## src/rtl/assert_arb_pkg.sv

```systemverilog
// Shared types and helpers for the assertion event arbiter.
//   arb_state_e : arbitration state (RUN, HALT)
//   log_rec_t   : log record {id, pass, data} at the default build widths
//   id_width()  : requester index width, max(1, clog2(n))
package assert_arb_pkg;

  typedef enum logic [0:0] {
    ST_RUN  = 1'b0,
    ST_HALT = 1'b1
  } arb_state_e;

  localparam int unsigned LOG_ID_W   = 2;
  localparam int unsigned LOG_DATA_W = 16;

  typedef struct packed {
    logic [LOG_ID_W-1:0]   id;
    logic                  pass;
    logic [LOG_DATA_W-1:0] data;
  } log_rec_t;

  function automatic int unsigned id_width(input int unsigned n);
    return (n > 2) ? $clog2(n) : 1;
  endfunction

endpackage

```

## src/rtl/assert_event_arbiter_rr_arbiter.sv

```systemverilog
// Round-robin arbiter: one-hot grant from req starting at the pointer.
//   clk, reset_n : clock, async active-low reset
//   clear        : returns the pointer to 0
//   en           : grant enable (gnt_c is zero when low)
//   req          : request vector
//   gnt_c        : combinational one-hot grant
module rr_arbiter
  import assert_arb_pkg::*;
#(
  parameter int unsigned N_REQ = 4
) (
  input  logic             clk,
  input  logic             reset_n,
  input  logic             clear,
  input  logic             en,
  input  logic [N_REQ-1:0] req,
  output logic [N_REQ-1:0] gnt_c
);

  localparam int unsigned PTR_W = id_width(N_REQ);

  logic [PTR_W-1:0] ptr_q, ptr_d;
  logic [PTR_W-1:0] gnt_idx;
  logic             found;

  // Search from the pointer upward, wrapping at N_REQ-1.
  always_comb begin
    int unsigned j;
    gnt_c   = '0;
    gnt_idx = '0;
    found   = 1'b0;
    j       = 0;
    for (int unsigned i = 0; i < N_REQ; i++) begin
      j = 32'(ptr_q) + i;
      if (j >= N_REQ) j = j - N_REQ;
      if (!found && en && req[PTR_W'(j)]) begin
        gnt_c[PTR_W'(j)] = 1'b1;
        gnt_idx          = PTR_W'(j);
        found            = 1'b1;
      end
    end

    ptr_d = ptr_q;
    if (clear) begin
      ptr_d = '0;
    end else if (found) begin
      ptr_d = (gnt_idx == PTR_W'(N_REQ - 1)) ? '0 : gnt_idx + PTR_W'(1);
    end
  end

  always_ff @(posedge clk or negedge reset_n) begin
    if (!reset_n) ptr_q <= '0;
    else          ptr_q <= ptr_d;
  end

endmodule

```

## src/rtl/assert_event_arbiter.sv

```systemverilog
// Round-robin arbiter sharing one assertion-report slot between N_REQ
// monitors, with saturating pass/fail totals and optional halt on fail.
//   clk, reset_n        : clock, async active-low reset
//   clear               : sync clear of counters, halt state and rr pointer
//   ev_valid/pass/data  : per-requester event inputs
//   ev_ready            : combinational one-hot grant
//   log_valid/ready     : output slot handshake
//   log_id/pass/data    : registered slot contents
//   pass_cnt, fail_cnt  : saturating accepted-event totals
//   halted              : HALT state indicator
module assert_event_arbiter
  import assert_arb_pkg::*;
#(
  parameter  int unsigned N_REQ         = 4,
  parameter  int unsigned DATA_W        = 16,
  parameter  int unsigned CNT_W         = 16,
  parameter  int unsigned FATAL_ON_FAIL = 1,
  localparam int unsigned ID_W          = id_width(N_REQ)
) (
  input  logic                    clk,
  input  logic                    reset_n,
  input  logic                    clear,
  input  logic [N_REQ-1:0]        ev_valid,
  input  logic [N_REQ-1:0]        ev_pass,
  input  logic [N_REQ*DATA_W-1:0] ev_data,
  output logic [N_REQ-1:0]        ev_ready,
  output logic                    log_valid,
  input  logic                    log_ready,
  output logic [ID_W-1:0]         log_id,
  output logic                    log_pass,
  output logic [DATA_W-1:0]       log_data,
  output logic [CNT_W-1:0]        pass_cnt,
  output logic [CNT_W-1:0]        fail_cnt,
  output logic                    halted
);

  typedef struct packed {
    logic [ID_W-1:0]   id;
    logic              pass;
    logic [DATA_W-1:0] data;
  } slot_t;

  localparam logic [CNT_W-1:0] CNT_MAX = '1;

  slot_t            slot_q, slot_d, sel_c;
  logic             log_valid_q, log_valid_d;
  logic [CNT_W-1:0] pass_cnt_q, pass_cnt_d;
  logic [CNT_W-1:0] fail_cnt_q, fail_cnt_d;
  arb_state_e       state_q, state_d;

  logic             slot_free_c;
  logic             arb_en_c;
  logic             accept_c;
  logic [N_REQ-1:0] gnt_c;

  assign slot_free_c = !log_valid_q || log_ready;
  // reset_n in the enable keeps ev_ready low while reset is held.
  assign arb_en_c    = reset_n && !clear && (state_q == ST_RUN) && slot_free_c;

  rr_arbiter #(.N_REQ(N_REQ)) u_rr (
    .clk     (clk),
    .reset_n (reset_n),
    .clear   (clear),
    .en      (arb_en_c),
    .req     (ev_valid),
    .gnt_c   (gnt_c)
  );

  assign ev_ready = gnt_c;
  assign accept_c = |gnt_c;

  // Mux the granted requester's event into a slot record.
  always_comb begin
    sel_c = '0;
    for (int unsigned i = 0; i < N_REQ; i++) begin
      if (gnt_c[i]) begin
        sel_c.id   = ID_W'(i);
        sel_c.pass = ev_pass[i];
        sel_c.data = ev_data[i*DATA_W +: DATA_W];
      end
    end
  end

  // Slot, counters and RUN/HALT next state.
  always_comb begin
    log_valid_d = log_valid_q;
    slot_d      = slot_q;
    pass_cnt_d  = pass_cnt_q;
    fail_cnt_d  = fail_cnt_q;
    state_d     = state_q;

    if (accept_c) begin
      log_valid_d = 1'b1;
      slot_d      = sel_c;
    end else if (log_ready) begin
      log_valid_d = 1'b0;
    end

    if (clear) begin
      pass_cnt_d = '0;
      fail_cnt_d = '0;
    end else if (accept_c) begin
      if (sel_c.pass) begin
        if (pass_cnt_q != CNT_MAX) pass_cnt_d = pass_cnt_q + CNT_W'(1);
      end else begin
        if (fail_cnt_q != CNT_MAX) fail_cnt_d = fail_cnt_q + CNT_W'(1);
      end
    end

    case (state_q)
      ST_RUN:  if (accept_c && !sel_c.pass && (FATAL_ON_FAIL != 0)) state_d = ST_HALT;
      ST_HALT: if (clear) state_d = ST_RUN;
      default: state_d = ST_RUN;
    endcase
  end

  always_ff @(posedge clk or negedge reset_n) begin
    if (!reset_n) begin
      log_valid_q <= 1'b0;
      slot_q      <= '0;
      pass_cnt_q  <= '0;
      fail_cnt_q  <= '0;
      state_q     <= ST_RUN;
    end else begin
      log_valid_q <= log_valid_d;
      slot_q      <= slot_d;
      pass_cnt_q  <= pass_cnt_d;
      fail_cnt_q  <= fail_cnt_d;
      state_q     <= state_d;
    end
  end

  assign log_valid = log_valid_q;
  assign log_id    = slot_q.id;
  assign log_pass  = slot_q.pass;
  assign log_data  = slot_q.data;
  assign pass_cnt  = pass_cnt_q;
  assign fail_cnt  = fail_cnt_q;
  assign halted    = (state_q == ST_HALT);

endmodule

```

## config.mk

```make
export PLATFORM = ihp-sg13g2
export DESIGN_NAME = assert_event_arbiter
export DESIGN_NICKNAME = d
export VERILOG_FILES = /design/src/rtl/assert_arb_pkg.sv /design/src/rtl/assert_event_arbiter_rr_arbiter.sv /design/src/rtl/assert_event_arbiter.sv
export SDC_FILE = /design/constraint.sdc
export NUM_CORES = 1
export LEC_CHECK = 0
export BUFFER_PORTS_ARGS = -buffer_cell sg13g2_buf_4
export CORE_UTILIZATION = 25
export CTS_BUF_LIST = sg13g2_buf_16
export DETAILED_ROUTE_END_ITERATION = 10
export HOLD_SLACK_MARGIN = 0.02
export PLACE_DENSITY = 0.51
export SYNTH_ARGS = -nofsm -noshare
export SYNTH_HDL_FRONTEND = slang
export SYNTH_HIERARCHICAL = 1
export SYNTH_SLANG_ARGS = --single-unit
export TNS_END_PERCENT = 20
```

## constraint.sdc

```tcl
create_clock -name clk -period 4.3 [get_ports clk]
set_input_delay 1.075 -clock clk [delete_from_list [all_inputs] [get_ports clk]]
set_output_delay 1.075 -clock clk [all_outputs]
set_load 0.03 [all_outputs]
```

==> results of run 1 <==
## kinds of logic after synthesis
| kind of cell | share of synthesized area |
|---|---|
| XOR/XNOR | 0.04129 |
| multiplexers | 0.04008 |
| buffers and inverters | 0.05951 |
| flip-flops | 0.4509 |
| AO/OA/AOI/OAI | 0.1584 |
| AND/OR/NAND/NOR | 0.2499 |
## registers in the layout, indices dropped and copies added, names as in the netlist
| signal | flops |
|---|---|
| u_rr/ptr_q | 2 |
| log_data | 16 |
| log_pass | 1 |
| fail_cnt | 16 |
| log_id | 2 |
| pass_cnt | 16 |
| halted | 1 |
| log_valid | 1 |
## metrics by stage
stage	power (mW)	cell area [µm²]	utilization	hold slack [ns]
finish	1.846	8354	0.3586	0.3022
global route	1.927	8354	0.3586	0.3252
CTS	1.864	8354	0.3586	0.3046
detailed placement	1.399	7940	0.3408	0.2968
global placement	1.395	7940	0.3408	0.3013
floorplan	1.158	5977	-	0.3580
## layer usage
metal	share of wire	vias to the layer above	wire [µm]	GRT usage
Metal5	0	-	0	0
Metal4	0.012	0	200	0
Metal3	0.44	44	7166	0.09595
Metal2	0.55	1530	8917	0.1613
Metal1	-	1744	-	-
## final cells by class
type	count	area, µm²	area share
clock buffer	9	408.2	0.04887
clock inverter	1	5.443	0.0006516
inverter	19	105.2	0.01260
multi-input combinational	280	2927	0.3503
sequential	55	2694	0.3225
timing repair buffer	173	2214	0.2650
## worst paths after layout
check / startpoint / endpoint / slack (ns) / cells past startpoint
worst max-delay path: reset_n / ev_ready[3] / 0.95 / 11
worst min-delay path: log_pass / log_pass / 0.30 / 2
worst max register to register: log_valid / pass_cnt[13] / 1.82 / 15
worst min register to register: log_pass / log_pass / 0.30 / 2
max in group asynchronous: reset_n / fail_cnt[13] / 2.60 / 3
min in group asynchronous: reset_n / pass_cnt[4] / 1.12 / 1
## worst max-delay path, cell delays in order
cell and delay [ns]:
buf_4 0.10, inv_1 0.06, nor4_1 0.14, buf_1 0.17
nor2b_1 0.15, a22oi_1 0.09, and2_1 0.11, nand3_1 0.05
o21ai_1 0.06, buf_1 0.14, buf_4 0.13
## where the power goes
| group | total [mW] | internal, mW | switching, mW |
|---|---|---|---|
| registers | 0.893 | 0.842 | 0.0507 |
| clock network | 0.457 | 0.305 | 0.151 |
| logic | 0.496 | 0.220 | 0.276 |
| total | 1.85 | 1.37 | 0.478 |
## placed cells by master (no fill, tap or decap)
master / synthesis / layout
buf_4: 1 / 132
nor2_1: 55 / 55
dfrbpq_1: 55 / 55
buf_1: 14 / 41
o21ai_1: 32 / 32
inv_1: 18 / 19
nor4_1: 19 / 19
a22oi_1: 19 / 19
a21oi_1: 18 / 18
a221oi_1: 18 / 18
xnor2_1: 17 / 17
nand2_1: 14 / 14
nand3_1: 14 / 14
nand4_1: 13 / 13
nor2b_1: 12 / 12
mux2_1: 10 / 10
buf_16: 1 / 9
nor3_1: 8 / 8
nand2b_1: 5 / 5
or2_1: 5 / 5
nor4_2: 4 / 4
nand3b_1: 3 / 3
and2_1: 3 / 3
and3_1: 3 / 3
a21o_1: 2 / 2
or3_1: 2 / 2
and4_1: 2 / 2
inv_2: 1 / 1
mux2_2: 1 / 1
mux4_1: 1 / 1
==> metrics.yaml, run 1 <==
setup_path:
  required_ns: 3.22
  cp-end-kind: "output pin"
  worstPathArrival_ns: 2.27
  cp-start-kind: "input port"
  critical_path_class: "input port to output pin"
  cp_max_fo: 8
logic_synthesis:
  synth_common_cells: "55 x dfrbpq_1, 55 x nor2_1, 32 x o21ai_1, 19 x a22oi_1, 19 x nor4_1"
  ys_seq_area_frac: 0.4509
  syn_inst: 375
  syn-cell-area_um2: 5977
  synthFlopType: "dfrbpq_1"
  yosys.area.top_type_share: 0.4509
  syn_avg_cell_area_um2: 15.94
  syn_nets: 451
  synth.top_cells.by_area: "dfrbpq_1 45%, nor2_1 6.7%, o21ai_1 4.9%"
  ys_types: 32
  synth_top_area_cell: "dfrbpq_1"
  ys_warn_count: 4
  synth_seq_cells: 55
sta:
  relSlewSlack: 0.8179
  hold_viol: 0
  layout_min_cycle_time_ns: 3.347
  finalSetupViolCount: 0
  finalSetupTns_ns: 0
  finalCritPeriodShare: 0.7783
  drv_fanout: 0
  setup_ws_ns: 0.9534
  max_slew.worst_pin.slew_ns: 0.4567
  clock_skew_ns: 0.001738
  rsz0062_at_grt: "no"
  fmax_ghz: 0.2988
  report.final.slew_viol_count: 0
floorplan:
  die-area_um2: 35950
  initial_core_util: 0.2565
  core_um2: 23300
  die_h_um: 189.6
  die_x_um: 189.6
  tapCellCount: 0
  row_count: 40
  ioPinCount: 133
layout:
  area_growth_pct: 39.77
  antenna_cells: 0
  nets: 614
  drive_gt1_frac: 0.2737
  nFillCells: 1502
  instances_no_fill: 537
cts:
  clk_path_buf_depth: 2
  ctsResizeCount: 0
  clk_pin_slew_ns: 0.02
  cts_max_level: 3
  postCtsSetupBuffers: 0
  numCtsBuffers: 9
  cts_hold_buffers: 0
  clock_latency_ns: 0.16
  root_buffer: "buf_16"
  cts.sinks: 55
  cts_tree: "built"
route:
  drt_iter0_drc: 165
  firstDrtPassIters: 4
  vias_per_cell: 6.179
  drt_wl_total_um: 16290
  ant_nets: 0
  num_vias: 3318
  wire_per_inst_um: 30.33
  drc: 0
worst_hold_path:
  hp-class: "flip-flop to flip-flop"
power_and_ir_drop:
  p_leak_nw: 987.6
  power.density_nw_per_um2: 221.0
  vdd_drop_max_v: 0.003506
run_status:
  status: "complete, no violations"
placement:
  portBuffers: 132
  place_congestion: 0.5719
  place.detailed.hpwl_um: 13480
  place_inst: 527
  pre_cts_ws_ns: 0.8199
flow_run:
  drv_cap: 0
global_routing:
  grt_max_degree: 9
  grt.total_usage: 0.06252
  antenna_found_initial: 0
  grt_pass1_vias: 3516
  grt_pass1_wl_um: 25570
  gr-total-overflow: 0
Note: power is estimated with default switching activity, not from simulation.
==> inputs of run 2 (changes only) <==
--- a/config.mk
+++ b/config.mk
@@ -5,6 +5,7 @@
 export SDC_FILE = /design/constraint.sdc
 export NUM_CORES = 1
 export LEC_CHECK = 0
+export ABC_AREA = 1
 export BUFFER_PORTS_ARGS = -buffer_cell sg13g2_buf_4
 export CORE_UTILIZATION = 25
 export CTS_BUF_LIST = sg13g2_buf_16
==> constraint.sdc (replaced) <==
create_clock -name clk -period 3.4 [get_ports clk]
set_input_delay 0.85 -clock clk [delete_from_list [all_inputs] [get_ports clk]]
set_output_delay 0.85 -clock clk [all_outputs]
set_load 0.03 [all_outputs]
==> run 2 against run 1 <==
Critical path depth up 2. Global-route usage down 0.13 points. Sequential share of layout area down 1.5 points. Core utilization down 0.33 points. Combinational power up 83%. Cell count up 19%. Clock power up 27%. Die area up 5.2%. Critical path type unchanged. Critical endpoint unchanged.
==> metrics.yaml, run 2 <==
logic_synthesis:
  synth.top_cells.by_area: "dfrbpq_1 42%, nand2_1 12%, nand3_1 7.7%"  # was dfrbpq_1 45%, nor2_1 6.7%, o21ai_1 4.9%
  ys_types: 29  # was 32
  syn-cell-area_um2: 6356  # was 5977 µm²
  synth_common_cells: "105 x nand2_1, 55 x dfrbpq_1, 54 x nand3_1, 46 x inv_1, 46 x nor2_1"  # was 55 x dfrbpq_1, 55 x nor2_1, 32 x o21ai_1, 19 x a22oi_1, 19 x nor4_1
  synth_top_area_cell: "dfrbpq_1"  # unchanged
  syn_avg_cell_area_um2: 13.24  # was 15.94 µm²
  yosys.area.top_type_share: 0.4240  # was 0.4509
  ys_warn_count: 4  # unchanged
  synthMostInstantiatedCell: "nand2_1"
  ys_seq_area_frac: 0.4240  # was 0.4509
  syn_inst: 480  # was 375
  synth_seq_cells: 55  # unchanged
  synthFlopType: "dfrbpq_1"  # unchanged
  syn_nets: 556  # was 451
setup_path:
  required_ns: 2.55  # was 3.22 ns
  r2r_start: "u_rr/ptr_q[0]"  # was log_valid
  reg2reg_to: "fail_cnt[5]"  # was pass_cnt[13]
  cp_max_fo: 7  # was 8
  cp-start-kind: "input port"  # unchanged
  r2r_setup_slack_ns: 0.73  # was 1.82 ns
  critical_path_class: "input port to output pin"  # unchanged
  worstPathArrival_ns: 2.24  # was 2.27 ns
  worst_r2r_path_depth: 21  # was 15
  cp-end-kind: "output pin"  # unchanged
floorplan:
  tapCellCount: 0  # unchanged
  row_count: 41  # was 40
  die_x_um: 194.4  # was 189.6 µm
  core_um2: 24620  # was 23300 µm²
  initial_core_util: 0.2581  # was 0.2565
  die-area_um2: 37810  # was 35950 µm²
  die_h_um: 194.4  # was 189.6 µm
  ioPinCount: 133  # unchanged
placement:
  place.detailed.hpwl_um: 14180  # was 13480 µm
  place_inst: 631  # was 527
  place_congestion: 0.6046  # was 0.5719
  portBuffers: 132  # unchanged
global_routing:
  gr-total-overflow: 0  # unchanged
  grt_max_degree: 9  # unchanged
  grt_pass1_wl_um: 26880  # was 25570 µm
  antenna_found_initial: 0  # unchanged
  grt.total_usage: 0.06124  # was 0.06252
  grt_pass1_vias: 3966  # was 3516
route:
  wl_metal4_um: 135  # was 200 µm
  firstDrtPassIters: 4  # unchanged
  vias_per_cell: 5.733  # was 6.179
  drc: 0  # unchanged
  drt_iter0_drc: 252  # was 165
  wl_metal3_um: 8748  # was 7166 µm
  drt_wl_total_um: 17100  # was 16290 µm
  wirelength_metal2_um: 8216  # was 8917 µm
  wire_per_inst_um: 26.68  # was 30.33 µm
  ant_nets: 0  # unchanged
  num_vias: 3675  # was 3318
cts:
  numCtsBuffers: 9  # unchanged
  clk_path_buf_depth: 2  # unchanged
  cts_hold_buffers: 0  # unchanged
  root_buffer: "buf_16"  # unchanged
  cts_tree: "built"  # unchanged
  cts.sinks: 55  # unchanged
  postCtsSetupBuffers: 0  # unchanged
  cts_max_level: 3  # unchanged
  clk_pin_slew_ns: 0.02  # about the same
  clock_latency_ns: 0.16  # about the same
layout:
  final_common_cell: "buf_4"  # unchanged
  instances_no_fill: 641  # was 537
  nets: 718  # was 614
  area_growth_pct: 37.62  # was 39.77%
  nFillCells: 1616  # was 1502
  final_cell_mix: "132 x buf_4, 105 x nand2_1, 55 x dfrbpq_1"  # was 132 x buf_4, 55 x nor2_1, 55 x dfrbpq_1
  antenna_cells: 0  # unchanged
  drive_gt1_frac: 0.2590  # was 0.2737
sta:
  finalCritPeriodShare: 0.9103
  finalSetupTns_ns: 0  # unchanged
  drv_fanout: 0  # unchanged
  layout_min_cycle_time_ns: 3.095
  clock_skew_ns: 0.002690  # was 0.001738 ns
  report.final.slew_viol_count: 0  # unchanged
  relSlewSlack: 0.8890  # was 0.8179
  rsz0062_at_grt: "no"  # unchanged
  hold_viol: 0  # unchanged
  finalSetupViolCount: 0  # unchanged
  fmax_ghz: 0.3231
  max_slew.worst_pin.slew_ns: 0.2784  # was 0.4567 ns
run_status:
  status: "complete, no violations"  # unchanged
worst_hold_path:
  whs_path_depth: 2  # unchanged
  hold_start: "log_pass"  # unchanged
  hp-class: "flip-flop to flip-flop"  # unchanged
  holdPathEnd: "log_pass"  # unchanged
power_and_ir_drop:
  p_leak_nw: 1047  # was 987.6 nW
  power.density_nw_per_um2: 302.3  # was 221.0 nW/µm²
  finalPower_mw: 2.644  # was 1.846 mW
  vdd_drop_max_v: 0.007604  # was 0.003506 V
flow_run:
  drv_cap: 0  # unchanged
## run 2: layout make-up
type	instances	area [µm²]	area share
clock buffers	9	408.2	0.04667
repair buffers	174	2223	0.2541
flip-flops and latches	55	2694	0.3080
inverters	48	264.9	0.03028
clock inverters	1	5.443	0.0006223
multi-input cells	354	3152	0.3603
## run 2: how the worst max path moves through the flow
stage	from	endpoint	slack, ns	cells after the start
final	reset_n	ev_ready[3]	0.31	13
after global routing	clear	pass_cnt[12]	0.08	22
after CTS	reset_n	ev_ready[3]	0.23	13
after detailed placement	reset_n	pass_cnt[14]	0.12	21
after global placement	clear	fail_cnt[7]	0.14	20
after floorplan	clear	fail_cnt[1]	0.17	22
## run 2: power by group
group	internal, mW	switching, mW
Sequential	1.09	0.0693
Combinational	0.366	0.542
Clock	0.386	0.193
Total	1.84	0.805
## run 2: logic make-up after synthesis
family / Yosys count / synth area share
xor+xnor: 6 / 0.01371
simple gates: 296 / 0.3974
compound gates: 52 / 0.08376
flops: 55 / 0.4240
buf+inv: 71 / 0.08109
## run 2: metal layers
| metal | up-vias | track usage | share of wire |
|---|---|---|---|
| Metal1 | 1962 | - | - |
| Metal2 | 1681 | 0.1377 | 0.48 |
| Metal3 | 32 | 0.1097 | 0.51 |
| Metal4 | 0 | 0 | 0.0079 |
| Metal5 | - | 0 | 0 |
## run 2: timing repair
item / 4_1_cts / 5_1_grt
setup endpoints to repair: 0 / 7
hold endpoints to repair: 0 / 0
gates resized for setup: 0 / 1
## run 2: critical path, stage by stage
cell,delay (ns)
buf_4,0.09
nand3_1,0.14
a21oi_2,0.14
inv_1,0.07
nor2_1,0.08
nand2b_1,0.10
inv_1,0.09
nand2_1,0.10
nand2_1,0.05
a21oi_1,0.08
nor2_1,0.10
buf_1,0.18
buf_4,0.16
## run 2: through the flow
step	setup WS, ns	hold slack, ns	utilization	area [µm²]
floorplan	0.1738	0.3605	-	6356
global placement	0.1444	0.2985	0.3382	8328
detailed placement	0.1232	0.2994	0.3382	8328
CTS	0.2349	0.3053	0.3550	8742
global route	0.08319	0.3380	0.3552	8747
finish	0.3051	0.3068	0.3552	8747
==> inputs of run 3 (changes only) <==
--- a/config.mk
+++ b/config.mk
@@ -5,7 +5,6 @@
 export SDC_FILE = /design/constraint.sdc
 export NUM_CORES = 1
 export LEC_CHECK = 0
-export ABC_AREA = 1
 export BUFFER_PORTS_ARGS = -buffer_cell sg13g2_buf_4
 export CORE_UTILIZATION = 25
 export CTS_BUF_LIST = sg13g2_buf_16
==> run 3 against run 2 <==
Final area shrank 4.4%. Register-to-register slack better by 0.35 ns. Largest power group unchanged. Clock skew decreased by 0.00093 ns. Routed wire length shrank 3.9%. Clock power down 0.7%. Combinational power fell by 31%. Global-route usage is 0.11 points higher. Sequential share of layout area increased by 1.4 points. Power is 12% lower. Non-clock buffer count is the same. Worst hold slack got worse by 0.016 ns. Core utilization rose by 0.37 points.
==> metrics.yaml, run 3 (same netlist as run 1, synthesis figures left out) <==
power_and_ir_drop:
  vdd_drop_max_v: 0.002425  # was 0.007604 V
  power.density_nw_per_um2: 278.8  # was 302.3 nW/µm²
  p_leak_nw: 988.6  # was 1047 nW
route:
  num_vias: 3295  # was 3675
  drc: 0  # unchanged
  vias_per_cell: 6.125  # was 5.733
  wire_per_inst_um: 30.54  # was 26.68 µm
  drt_wl_total_um: 16430  # was 17100 µm
  ant_nets: 0  # unchanged
  drt_iter0_drc: 220  # was 252
  firstDrtPassIters: 4  # unchanged
layout:
  final_cell_mix: "132 x buf_4, 55 x nor2_1, 55 x dfrbpq_1"  # was 132 x buf_4, 105 x nand2_1, 55 x dfrbpq_1
  instances_no_fill: 538  # was 641
  drive_gt1_frac: 0.2751  # was 0.2590
  area_growth_pct: 39.92  # was 37.62%
  final_common_cell: "buf_4"  # unchanged
  antenna_cells: 0  # unchanged
  nFillCells: 1512  # was 1616
  finish.utilization: 0.3590  # was 0.3552
  nets: 615  # was 718
sta:
  layout_min_cycle_time_ns: 3.095  # about the same
  finalSetupTns_ns: 0  # unchanged
  fmax_ghz: 0.3231  # about the same
  finalSetupViolCount: 0  # unchanged
  hold_viol: 0  # unchanged
  setup_ws_ns: 0.3053  # was 0.3051 ns
  drv_fanout: 0  # unchanged
  clock_skew_ns: 0.001762  # was 0.002690 ns
  max_slew.worst_pin.slew_ns: 0.4329  # was 0.2784 ns
  rsz0062_at_grt: "no"  # unchanged
  report.final.slew_viol_count: 0  # unchanged
  relSlewSlack: 0.8273  # was 0.8890
  finalCritPeriodShare: 0.9102  # was 0.9103
global_routing:
  grt_pass1_wl_um: 25390  # was 26880 µm
  grt_pass1_vias: 3494  # was 3966
  antenna_found_initial: 0  # unchanged
  grt_max_degree: 9  # unchanged
  gr-total-overflow: 0  # unchanged
  grt.total_usage: 0.06233  # was 0.06124
cts:
  cts_max_level: 3  # unchanged
  cts_tree: "built"  # unchanged
  clk_path_buf_depth: 2  # unchanged
  root_buffer: "buf_16"  # unchanged
  postCtsSetupBuffers: 0  # unchanged
  ctsResizeCount: 0  # unchanged
  cts_hold_buffers: 0  # unchanged
  clock_latency_ns: 0.16  # about the same
  cts.sinks: 55  # unchanged
  clk_pin_slew_ns: 0.02  # about the same
  numCtsBuffers: 9  # unchanged
setup_path:
  critPathTopFamily: "buffers and inverters"  # unchanged
  r2r_setup_slack_ns: 1.08  # was 0.73 ns
  cp_max_fo: 7  # unchanged
  crit_chain: "buf_4 > inv_1 > nor4_1 > inv_1 > nor2_1 > nand3_1 > o21ai_1 > buf_2 > buf_4"  # was buf_4 > nand3_1 > a21oi_2 > inv_1 > nor2_1 > nand2b_1 > inv_1 > nand2_1 > nand2_1 > a21oi_1 > nor2_1 > buf_1 > buf_4
  reg2reg_to: "fail_cnt[9]"  # was fail_cnt[5]
  cp-end-kind: "output pin"  # unchanged
  worstSetupStartpoint: "reset_n"  # unchanged
  required_ns: 2.55  # about the same
  slowest_stage: "o21ai_1"  # was buf_1
  cp-start-kind: "input port"  # unchanged
  max_stage_delay_ns: 0.30  # was 0.18 ns
  critical_path_class: "input port to output pin"  # unchanged
  worstPathArrival_ns: 2.24  # about the same
  worst_r2r_path_depth: 13  # was 21
  r2r_start: "log_valid"  # was u_rr/ptr_q[0]
  crit_buf_inv: 5  # unchanged
placement:
  place_inst: 528  # was 631
  portBuffers: 132  # unchanged
  place_congestion: 0.5639  # was 0.6046
  pre_cts_ws_ns: 0.3552  # was 0.1232 ns
  place.detailed.hpwl_um: 13430  # was 14180 µm
floorplan:
  core_um2: 23300  # was 24620 µm²
  row_count: 40  # was 41
  ioPinCount: 133  # unchanged
  initial_core_util: 0.2565  # was 0.2581
  die_h_um: 189.6  # was 194.4 µm
  die-area_um2: 35950  # was 37810 µm²
  tapCellCount: 0  # unchanged
  die_x_um: 189.6  # was 194.4 µm
worst_hold_path:
  holdPathEnd: "log_pass"  # unchanged
  whs_path_depth: 2  # unchanged
  hp-class: "flip-flop to flip-flop"  # unchanged
  hold_start: "log_pass"  # unchanged
flow_run:
  drv_cap: 0  # unchanged
run_status:
  status: "complete, no violations"  # unchanged
==> run 3: cell types whose count changed in the layout (fill, tap and decap cells not counted), moves of 13 or more <==
cell and delta:
xnor2_1 +13, inv_1 -28, nand2b_1 -15, nand2_1 -91, a221oi_1 +18, o21ai_1 +26
nor4_1 +15, nand3_1 -40, nor3_1 -14
==> run 3: per-layer routing <==
layer   wire length, µm  GRT usage  vias to the layer above
Metal5                0          0                        -
Metal3             7340    0.09834                       34
Metal1                -          -                     1745
Metal2             8916     0.1563                     1516
Metal4              172   0.001118                        0
==> run 3: worst reg2reg max path: stages, from the launching register on <==
cell and delay [ns]:
dfrbpq_1 0.18, nor2b_1 0.12, nor4_1 0.08, nor2b_1 0.10, a22oi_1 0.11, and2_1 0.13
nand3_1 0.10, o21ai_1 0.30, nor4_1 0.15, a21o_1 0.17, buf_1 0.16, or2_1 0.14
nor4_1 0.24, mux2_1 0.21
==> run 3: worst max path at each step <==
stage / end / slack [ns] / cells after the start
2_1_floorplan: fail_cnt[9] / 0.20 / 12
3_3_place_gp: ev_ready[3] / 0.34 / 9
3_5_place_dp: ev_ready[3] / 0.36 / 9
4_1_cts: ev_ready[3] / 0.34 / 9
5_1_grt: ev_ready[3] / 0.15 / 9
6_report: ev_ready[3] / 0.31 / 9
==> run 3: metrics by stage <==
| stage | area, µm² | hold slack [ns] | power, mW |
|---|---|---|---|
| 2_1_floorplan | 5977 | 0.3580 | 1.465 |
| 3_3_place_gp | 7949 | 0.2841 | 1.767 |
| 3_5_place_dp | 7949 | 0.2896 | 1.771 |
| 4_1_cts | 8363 | 0.2979 | 2.360 |
| 5_1_grt | 8363 | 0.3242 | 2.450 |
| 6_report | 8363 | 0.2911 | 2.332 |
==> run 3: cell type report <==
type,count,area [µm²],share of cell area
Multi-Input combinational cell,280,2927,0.3500
Inverter,19,105.2,0.01258
Clock inverter,1,5.443,0.0006509
Sequential cell,55,2694,0.3222
Clock buffer,9,408.2,0.04882
Timing Repair Buffer,174,2223,0.2658
==> run 3: power breakdown <==
group	switching (mW)	internal, mW
Sequential	0.0610	1.07
Combinational	0.351	0.278
Clock	0.190	0.386
